==> config.mk <==
export PLATFORM = asap7
export DESIGN_NAME = muldiv_unit
export DESIGN_NICKNAME = d
export VERILOG_FILES = /design/src/rtl/mips_pkg.sv /design/src/rtl/muldiv_sign_fix.sv /design/src/rtl/muldiv_unit.sv
export SDC_FILE = /design/constraint.sdc
export NUM_CORES = 1
export LEC_CHECK = 0
export BUFFER_PORTS_ARGS = -buffer_cell BUFx2_ASAP7_75t_R
export CAP_MARGIN = 25
export CORE_MARGIN = 1.5
export CORE_UTILIZATION = 30
export CORNER = BC
export CTS_CLUSTER_DIAMETER = 5
export DETAILED_ROUTE_END_ITERATION = 6
export HOLD_SLACK_MARGIN = 5.0
export PLACE_DENSITY = 0.49
export RECOVER_POWER = 25
export SYNTH_ARGS = -nofsm -noshare
export SYNTH_HDL_FRONTEND = slang
export SYNTH_SLANG_ARGS = --single-unit
==> constraint.sdc <==
# times in ps, capacitances in fF
create_clock -name clk -period 350 [get_ports clk]
set_input_delay 35 -clock clk [delete_from_list [all_inputs] [get_ports clk]]
set_output_delay 35 -clock clk [all_outputs]
set_load 1 [all_outputs]
==> src/rtl/mips_pkg.sv <==
// Shared MIPS core definitions: mult/div op encoding, mult/div FSM states,
// and the R-type function codes that route to the HI/LO unit.
package mips_pkg;

    // function_code[1:0] of MULT/MULTU/DIV/DIVU
    typedef enum logic [1:0] {
        MULT  = 2'b00,
        MULTU = 2'b01,
        DIV   = 2'b10,
        DIVU  = 2'b11
    } muldiv_op_t;

    typedef enum logic [1:0] {
        IDLE = 2'b00,
        RUN  = 2'b01,
        FIX  = 2'b10
    } muldiv_state_t;

    localparam logic [5:0] FUNCT_MFHI = 6'd16;
    localparam logic [5:0] FUNCT_MTHI = 6'd17;
    localparam logic [5:0] FUNCT_MFLO = 6'd18;
    localparam logic [5:0] FUNCT_MTLO = 6'd19;
    localparam logic [5:0] FUNCT_MULT = 6'd24;
    localparam logic [5:0] FUNCT_DIVU = 6'd27;

endpackage

==> src/rtl/muldiv_sign_fix.sv <==
// Final sign correction for the iterative mult/div datapath. The core
// works on magnitudes only; this block turns the raw {hi,lo} magnitude
// result into the architectural HI/LO values.
module muldiv_sign_fix
    import mips_pkg::*;
#(
    parameter int WIDTH = 32
) (
    input  logic [2*WIDTH-1:0] raw,
    input  muldiv_op_t         op,
    input  logic               sign_a,
    input  logic               sign_b,
    input  logic               div_zero,
    output logic [WIDTH-1:0]   hi,
    output logic [WIDTH-1:0]   lo
);

    logic [2*WIDTH-1:0] neg_raw;
    logic [WIDTH-1:0]   neg_rem;
    logic [WIDTH-1:0]   neg_quo;

    assign neg_raw = -raw;
    assign neg_rem = -raw[2*WIDTH-1:WIDTH];
    assign neg_quo = -raw[WIDTH-1:0];

    // Product negates as a whole; quotient follows sign_a^sign_b, remainder
    // follows the dividend. Divide by zero always reports LO = all ones.
    always_comb begin
        hi = raw[2*WIDTH-1:WIDTH];
        lo = raw[WIDTH-1:0];
        case (op)
            MULT: begin
                if (sign_a ^ sign_b) {hi, lo} = neg_raw;
            end
            DIV: begin
                if (sign_a) hi = neg_rem;
                if (sign_a ^ sign_b) lo = neg_quo;
                if (div_zero) lo = '1;
            end
            DIVU: begin
                if (div_zero) lo = '1;
            end
            default: ;
        endcase
    end

endmodule

==> src/rtl/muldiv_unit.sv <==
// Iterative multiply/divide unit with the HI/LO register pair.
// One shift-add or restoring-subtract step per cycle, WIDTH+1 cycles per op.
// Optional: define MULDIV_FAST_MULT_EN for single-cycle MULT/MULTU.
module muldiv_unit
    import mips_pkg::*;
#(
    parameter int WIDTH = 32
) (
    input  logic             clk,
    input  logic             reset,
    input  logic             start,
    input  logic [1:0]       op,
    input  logic [WIDTH-1:0] operand_a,
    input  logic [WIDTH-1:0] operand_b,
    input  logic             hi_wren,
    input  logic             lo_wren,
    input  logic [WIDTH-1:0] mt_data,
    input  logic             mf_req,
    output logic [WIDTH-1:0] hi_out,
    output logic [WIDTH-1:0] lo_out,
    output logic             busy,
    output logic             stall_req
);

    localparam int CW = $clog2(WIDTH) + 1;

    muldiv_state_t    state_q, state_d;
    logic [CW-1:0]    cnt_q;
    logic [WIDTH-1:0] acc_hi_q, acc_lo_q;   // running {hi,lo}: product, or {remainder, quotient}
    logic [WIDTH-1:0] opb_q;                // multiplicand (mult) or divisor (div) magnitude
    logic [WIDTH-1:0] hi_q, lo_q;
    muldiv_op_t       op_q;
    logic             sign_a_q, sign_b_q, div0_q;

    logic             is_signed, is_div, neg_a, neg_b;
    logic [WIDTH-1:0] mag_a, mag_b;
    logic             start_ok, mt_any, launch_iter;
    logic [WIDTH:0]   mul_sum, div_sh;
    logic [WIDTH-1:0] div_diff;
    logic             div_ok;
    logic [WIDTH-1:0] fix_hi, fix_lo;

    // Decoder raises hi/lo_wren alongside multdiv, so start masks the MT strobes.
    assign start_ok = start && (state_q == IDLE);
    assign mt_any   = !start && (hi_wren || lo_wren);

    assign is_signed = !op[0];
    assign is_div    = op[1];
    assign neg_a     = is_signed && operand_a[WIDTH-1];
    assign neg_b     = is_signed && operand_b[WIDTH-1];
    assign mag_a     = neg_a ? -operand_a : operand_a;
    assign mag_b     = neg_b ? -operand_b : operand_b;

`ifdef MULDIV_FAST_MULT_EN
    logic [2*WIDTH-1:0] ext_a, ext_b, fast_prod;
    assign ext_a       = is_signed ? {{WIDTH{operand_a[WIDTH-1]}}, operand_a} : {{WIDTH{1'b0}}, operand_a};
    assign ext_b       = is_signed ? {{WIDTH{operand_b[WIDTH-1]}}, operand_b} : {{WIDTH{1'b0}}, operand_b};
    assign fast_prod   = ext_a * ext_b;
    assign launch_iter = start_ok && is_div;
`else
    assign launch_iter = start_ok;
`endif

    // Single iteration step for both algorithms.
    always_comb begin
        mul_sum  = {1'b0, acc_hi_q} + (acc_lo_q[0] ? {1'b0, opb_q} : '0);
        div_sh   = {acc_hi_q, acc_lo_q[WIDTH-1]};
        div_ok   = (div_sh >= {1'b0, opb_q});
        div_diff = div_sh[WIDTH-1:0] - opb_q;
    end

    muldiv_sign_fix #(.WIDTH(WIDTH)) u_sign_fix (
        .raw      ({acc_hi_q, acc_lo_q}),
        .op       (op_q),
        .sign_a   (sign_a_q),
        .sign_b   (sign_b_q),
        .div_zero (div0_q),
        .hi       (fix_hi),
        .lo       (fix_lo)
    );

    // State register
    always_ff @(posedge clk or posedge reset) begin
        if (reset) state_q <= IDLE;
        else       state_q <= state_d;
    end

    // Next state; an MT write cancels whatever is in flight.
    always_comb begin
        state_d = state_q;
        case (state_q)
            IDLE:    if (launch_iter) state_d = RUN;
            RUN:     if (cnt_q == CW'(1)) state_d = FIX;
            FIX:     state_d = IDLE;
            default: state_d = IDLE;
        endcase
        if (mt_any) state_d = IDLE;
    end

    // Datapath, counter and HI/LO registers
    always_ff @(posedge clk or posedge reset) begin
        if (reset) begin
            cnt_q    <= '0;
            acc_hi_q <= '0;
            acc_lo_q <= '0;
            opb_q    <= '0;
            hi_q     <= '0;
            lo_q     <= '0;
            op_q     <= MULT;
            sign_a_q <= 1'b0;
            sign_b_q <= 1'b0;
            div0_q   <= 1'b0;
        end else begin
            case (state_q)
                IDLE: begin
                    if (launch_iter) begin
                        acc_hi_q <= '0;
                        acc_lo_q <= is_div ? mag_a : mag_b;
                        opb_q    <= is_div ? mag_b : mag_a;
                        op_q     <= muldiv_op_t'(op);
                        sign_a_q <= neg_a;
                        sign_b_q <= neg_b;
                        div0_q   <= is_div && (operand_b == '0);
                        cnt_q    <= CW'(WIDTH);
                    end
`ifdef MULDIV_FAST_MULT_EN
                    else if (start_ok) begin
                        hi_q <= fast_prod[2*WIDTH-1:WIDTH];
                        lo_q <= fast_prod[WIDTH-1:0];
                    end
`endif
                end
                RUN: begin
                    cnt_q <= cnt_q - CW'(1);
                    if (op_q[1]) begin
                        acc_hi_q <= div_ok ? div_diff : div_sh[WIDTH-1:0];
                        acc_lo_q <= {acc_lo_q[WIDTH-2:0], div_ok};
                    end else begin
                        acc_hi_q <= mul_sum[WIDTH:1];
                        acc_lo_q <= {mul_sum[0], acc_lo_q[WIDTH-1:1]};
                    end
                end
                FIX: begin
                    hi_q <= fix_hi;
                    lo_q <= fix_lo;
                end
                default: ;
            endcase
            if (mt_any) begin
                if (hi_wren) hi_q <= mt_data;
                if (lo_wren) lo_q <= mt_data;
            end
        end
    end

    assign hi_out    = hi_q;
    assign lo_out    = lo_q;
    assign busy      = (state_q != IDLE);
    assign stall_req = busy && mf_req;

endmodule

======== Yosys cells after proc, flatten, opt, wreduce, memory -nomap -nowiden ========
Cells that the tools add are included.
storage, ports and cells
  flip-flop bits (word level) ............. 173
  output and inout bits ................... 66
  word-level logic and storage cells ...... 78
  input port bits ......................... 104
cells by class
  order comparisons ....................... 1
  equal/unequal tests ..................... 8
  add/subtract/negate cells ............... 8
  reductions and logical operators ........ 17
  multiplexer cells ....................... 32
  bitwise gates (word level) .............. 1
operators by type and width
  operator                                              count
  two-way mux 32 bit                                    22
  case mux 32 bit (2 select lines)                      3
  negator 32 bit                                        4
  case mux 32 bit (3 select lines)                      1
  negator 64 bit                                        1
  adder 32 x 32 -> 33 bit                               1
  greater-or-equal comparator 33 x 32 -> 1 bit          1
  logical NOT 32 bit                                    1
  subtractor 32 bit                                     1
  case mux 6 bit (2 select lines)                       1
  equality test 2 bit (second input constant)           3
  equality test 6 x 1 -> 1 bit (second input constant)  1
  logical AND 1 bit                                     6
  two-way mux 2 bit                                     3
  two-way mux 6 bit                                     1
  inequality test 3 bit (second input constant)         2
  AND reduction 2 bit                                   3
  subtractor 6 x 1 -> 6 bit (second input constant)     1
  logical NOT 2 bit                                     2
  case mux 2 bit (2 select lines)                       1
  nonzero test 2 bit                                    2
  equality test 2 x 1 -> 1 bit (second input constant)  1
  logical NOT 1 bit                                     2
  inequality test 2 bit (second input constant)         1
  2 further kinds                                       2

======== Logic depth before layout (Yosys ltp) ========
  word-level depth ........................ 7
  mapped depth ............................ 15
  depth with buffers taken out ............ 12

======== Hierarchy ========
From an unflattened synthesis, not the netlist that was laid out.
second synthesis, totals
  cell total of the unflattened synthesis .. 2435
  area, all modules ....................... 291.629 µm²
modules (own cells, without submodules)
  module           area each (µm²)  instances  cells each  sequential area each (µm²)
  muldiv_unit      256.593          1          2110        65.581
  muldiv_sign_fix  35.036           1          325         0.000

======== Least setup slack after synthesis ========
OpenSTA, ideal clock, no wires.
  path kind ............................... reg-to-reg
  start ................................... register acc_lo_q[0]
  end ..................................... register acc_hi_q[25]
  data required time ...................... 335.1 ps
  setup slack ............................. -54.3 ps
  arrival time ............................ 389.4 ps
  buffers on the path ..................... 4
  cell stages (with the launch flop) ...... 16
  cell sequence ........................... DFFASRHQNx1 -> BUFx2 -> BUFx2 -> BUFx2 -> BUFx2 -> OR3x1 -> FAx1 -> NAND2x1 -> MAJx2 -> OAI22x1 -> OA21x2 -> AO21x1 -> OA21x2 -> AO21x1 -> XOR2x2 -> AO221x1
on the way
  word-level cells in the longest chain between the ends .. 4
RTL lines
  element                           RTL line            text
  from (decl)                       muldiv_unit.sv:29   logic [WIDTH-1:0] acc_hi_q, acc_lo_q;
  from (signal assigned)            muldiv_unit.sv:118  acc_lo_q <= is_div ? mag_a : mag_b;
  from (signal assigned)            muldiv_unit.sv:137  acc_lo_q <= {acc_lo_q[WIDTH-2:0], div_ok};
  from (signal assigned)            muldiv_unit.sv:140  acc_lo_q <= {mul_sum[0], acc_lo_q[WIDTH-1:1]};
  two-way mux 32 bit                muldiv_unit.sv:66   mul_sum = {1'b0, acc_hi_q} + (acc_lo_q[0] ? {1'b0, opb_q} : '0);
  adder 32 x 32 -> 33 bit           muldiv_unit.sv:66
  two-way mux 32 bit                muldiv_unit.sv:135  if (op_q[1]) begin
  case mux 32 bit (2 select lines)  muldiv_unit.sv:114  case (state_q)
  to (signal assigned)              muldiv_unit.sv:136  acc_hi_q <= div_ok ? div_diff : div_sh[WIDTH-1:0];
  to (signal assigned)              muldiv_unit.sv:139  acc_hi_q <= mul_sum[WIDTH:1];
  to (decl)                         muldiv_unit.sv:29
Every way passes these cells.
A chain may end at the register's enable or synchronous reset.

======== Final worst setup path ========
  start ................................... register acc_lo_q[0]
  end ..................................... register hi_q[19] (netlist: hi_out[19])
on the way
  word-level cells in the longest chain between the ends .. 6
RTL lines
  element                             RTL line               text
  negator 64 bit *                    muldiv_sign_fix.sv:22  assign neg_raw = -raw;
  two-way mux 32 bit *                muldiv_sign_fix.sv:33  if (sign_a ^ sign_b) {hi, lo} = neg_raw;
  case mux 32 bit (2 select lines) *  muldiv_sign_fix.sv:31  case (op)
  two-way mux 32 bit *                muldiv_unit.sv:114
  two-way mux 32 bit                  muldiv_unit.sv:150     if (hi_wren) hi_q <= mt_data;
  two-way mux 32 bit *                muldiv_unit.sv:149     if (mt_any) begin
  to (signal assigned)                muldiv_unit.sv:144     hi_q <= fix_hi;
  to (signal assigned)                muldiv_unit.sv:150
  to (decl)                           muldiv_unit.sv:31      logic [WIDTH-1:0] hi_q, lo_q;
Mark *: on every way between the ends. The rest lies on a longest branch, timed or not.

==> results.json <==
{
  "core_area_um2": 906,
  "synthFlopType": "DFFASRHQNx1",
  "cts_tree": "built",
  "cts.clk_slew.worst_paths_ps": 14,
  "finalCriticalPeriod_ps": 333,
  "fillers": 4492,
  "post_dp_cell_area_um2": 306,
  "place.gp.congestion": 0.622,
  "ant_nets": 0,
  "rsz0062_at_grt": "no",
  "multi_input_area_um2": 189,
  "drc": 0,
  "power.switching_mw": 3.58,
  "cp.arrival_ps": 391,
  "required_ps": 407,
  "grt_usage_pct": 10.1,
  "synth.top_cell.area_share_pct": 23.8,
  "fin_crit_sh_pct": 95.3,
  "ff2ff_path_depth": 10,
  "synth_compound_area_share_pct": 28.9,
  "seq_area_um2": 65.6,
  "fp.dieH_um": 33.3,
  "fmax_mhz": 3000,
  "holdPathStages": 4,
  "first_pass_iters": 4,
  "finalHoldViolations": 0,
  "drt-m2-wl_mm": 3.98,
  "layout-drive-gt1-share_pct": 47.7,
  "clockRootBuffer": "BUFx8",
  "diodes": 0,
  "synth_cell_types": 42,
  "cts-buffers-inserted": 17,
  "place_ws_ps": 0.622,
  "routed_wl_mm": 9.60,
  "clk_latency_ps": 67,
  "critPathCaptureType": "register",
  "yosysWarnings": 1,
  "ys_top_cells_by_count": "AO21x1 (242), XNOR2x2 (200), AND2x2 (183)",
  "top_layer": "M5",
  "num_vias": 24413,
  "pin_count": 170,
  "dr_wl_m4_um": 970,
  "tightest_slew_ps": 419,
  "maxSlewViolCount": 54,
  "relSlewSlack_pct": -30.9,
  "cp_max_fo": 5,
  "fp.dieW_um": 33.3,
  "drtIter0Drc": 584,
  "synth_area_um2": 275,
  "synth_top_cell_by_area": "DFFASRHQNx1",
  "synth-simple-area-share_pct": 22.8,
  "io_buffers": 169,
  "post-cts-setup-buffers": 0,
  "pwr-share-clk_pct": 10.8,
  "maxCapViolations": 1,
  "dr_wl_m3_mm": 4.47,
  "grt_pass1_wl_mm": 13.6,
  "synth_area_per_cell_um2": 0.124,
  "power_frac_comb_pct": 73.2,
  "cts-htree-levels": 4,
  "synth_cells": 2218,
  "fin_nets": 2761,
  "status": "complete, but fails checks",
  "ys_seq_elements": 173,
  "wl_per_cell_um": 3.26,
  "yosys.area_share.adder_pct": 1.53,
  "ir_worst_vdd_uv": 8030,
  "final_cells": 2946,
  "hold_path.class": "in2reg",
  "grt_pass1_vias": 20684,
  "leakage_nw": 200,
  "p_seq_share_pct": 15.9,
  "critPathKind": "reg2reg",
  "rows": 111,
  "yosysMostFrequentCell": "AO21x1",
  "violations": "max-capacitance violations, max-slew violations",
  "areaGrowthSynthToFinish_pct": 16.2,
  "fin_tns_setup_ps": 0,
  "finalSetupViolations": 0,
  "pwr_density_cell_mw_per_mm2": 26200,
  "dp_hpwl_mm": 7.63,
  "die_area_mm2": 0.00111,
  "synthXorXnorAreaFrac_pct": 15.6,
  "cellInternalPower_mw": 4.79,
  "dp_cells": 2838,
  "clock_skew_ps": 10.1,
  "startpoint_type": "register",
  "cts_sinks": 173,
  "via_per_inst": 8.29,
  "synth_comb_area_leader": "compound AO/OA/AOI/OAI gates",
  "grt_max_degree": 67,
  "synth_area_leaders": "DFFASRHQNx1 (24%), XNOR2x2 (12%), AO21x1 (7.7%)",
  "async_flop_share_pct": 100,
  "final_util_pct": 35.3,
  "fin_ws_ps": 16.5,
  "grt_overflow": 0,
  "synth_sequential_area_ratio_pct": 23.8,
  "start_util_pct": 30.4,
  "cts_buffer_depth": 2,
  "switching_share_pct": 42.8,
  "stdcell_area_um2": 320
}
cells in the final DEF (no fill, tap or decap), types with 79 or more instances in the layout:
cell / count
XNOR2x2: 200
OA211x2: 108
AO21x1: 242
BUFx2: 250
AND2x2: 183
INVx1: 174
OR3x1: 79
NAND2x1: 127
OA21x2: 135
AND3x1: 84
BUFx3: 153
TIEHIx1: 173
DFFASRHQNx1: 173
state kept, by name, summed over array words and instances, names as in the netlist, 2 cells and up:
name and cells:
cnt_q 6, acc_lo_q 32, state_q 2, acc_hi_q 32, opb_q 32, op_q 2
lo_out 32, hi_out 32
power by group through the flow:
stage          clock network [mW]  logic, mW  registers [mW]
3_5_place_dp                    0       6.05            1.34
5_1_grt                     0.942       6.34            1.35
6_report                    0.908       6.13            1.33
4_1_cts                     0.917       6.09            1.33
3_3_place_gp                    0       6.04            1.34
2_1_floorplan                   0       5.09            1.25
path summary, 6_finish.rpt:
| kind | startpoint | endpoint | slack (ps) |
|---|---|---|---|
| min reg2reg | div0_q | div0_q | 40 |
| max | acc_lo_q[0] | hi_out[19] | 17 |
| min in group asynchronous | reset | lo_out[11] | 78 |
| max in group asynchronous | reset | acc_hi_q[10] | 85 |
| min | mt_data[3] | lo_out[3] | 8 |
| max reg2reg | acc_lo_q[0] | hi_out[19] | 17 |
logic make-up (layout without fill, tap and decap cells):
kind of cell | count (synthesis) | in the layout
xor+xnor | 267 | 267
buf+inv | 345 | 623
compound gates | 710 | 710
flops | 173 | 173
other cells | 1 | 173
fa+ha+maj | 31 | 31
simple gates | 691 | 691
worst max-delay path, stage by stage, from the launching register on:
cell and delay (ps):
DFFASRHQNx1 46, AND5x1 43, AND5x1 40, AND5x1 41, AND4x1 29, AND3x1 23, AO32x1 27, OA21x2 19
XNOR2x2 25, OA21x2 16, AO21x1 16
layer usage:
| metal | vias to the layer above | GRT usage [%] |
|---|---|---|
| M2 | 14022 | 25.4 |
| M7 | - | 0 |
| M6 | 0 | 0 |
| M4 | 157 | 2.65 |
| M1 | 8511 | - |
| M5 | 0 | 1.70 |
| M3 | 1723 | 19.4 |
area by class of cell:
class / instances / share of cell area (%)
flip-flops and latches: 173 / 20.5
clock inverters: 11 / 0.602
inverters: 179 / 2.47
tie cells: 173 / 2.37
clock buffers: 21 / 1.93
repair buffers: 412 / 10.3
well taps: 278 / 2.54
multi-input cells: 1699 / 59.3
timing repair:
action / 4_1_cts / 5_1_grt
hold buffers: 75 / 1
resized for setup: 0 / 0
endpoints found under the hold margin: 78 / 1
per-stage QoR:
stage / total power [mW] / hold slack [ps]
floorplan: 6.33 / 35.9
global placement: 7.38 / 39.7
detailed placement: 7.39 / 39.9
CTS: 8.33 / 5.00
global route: 8.62 / 6.28
finish: 8.37 / 8.05
Power figures use the tool's default switching activity.
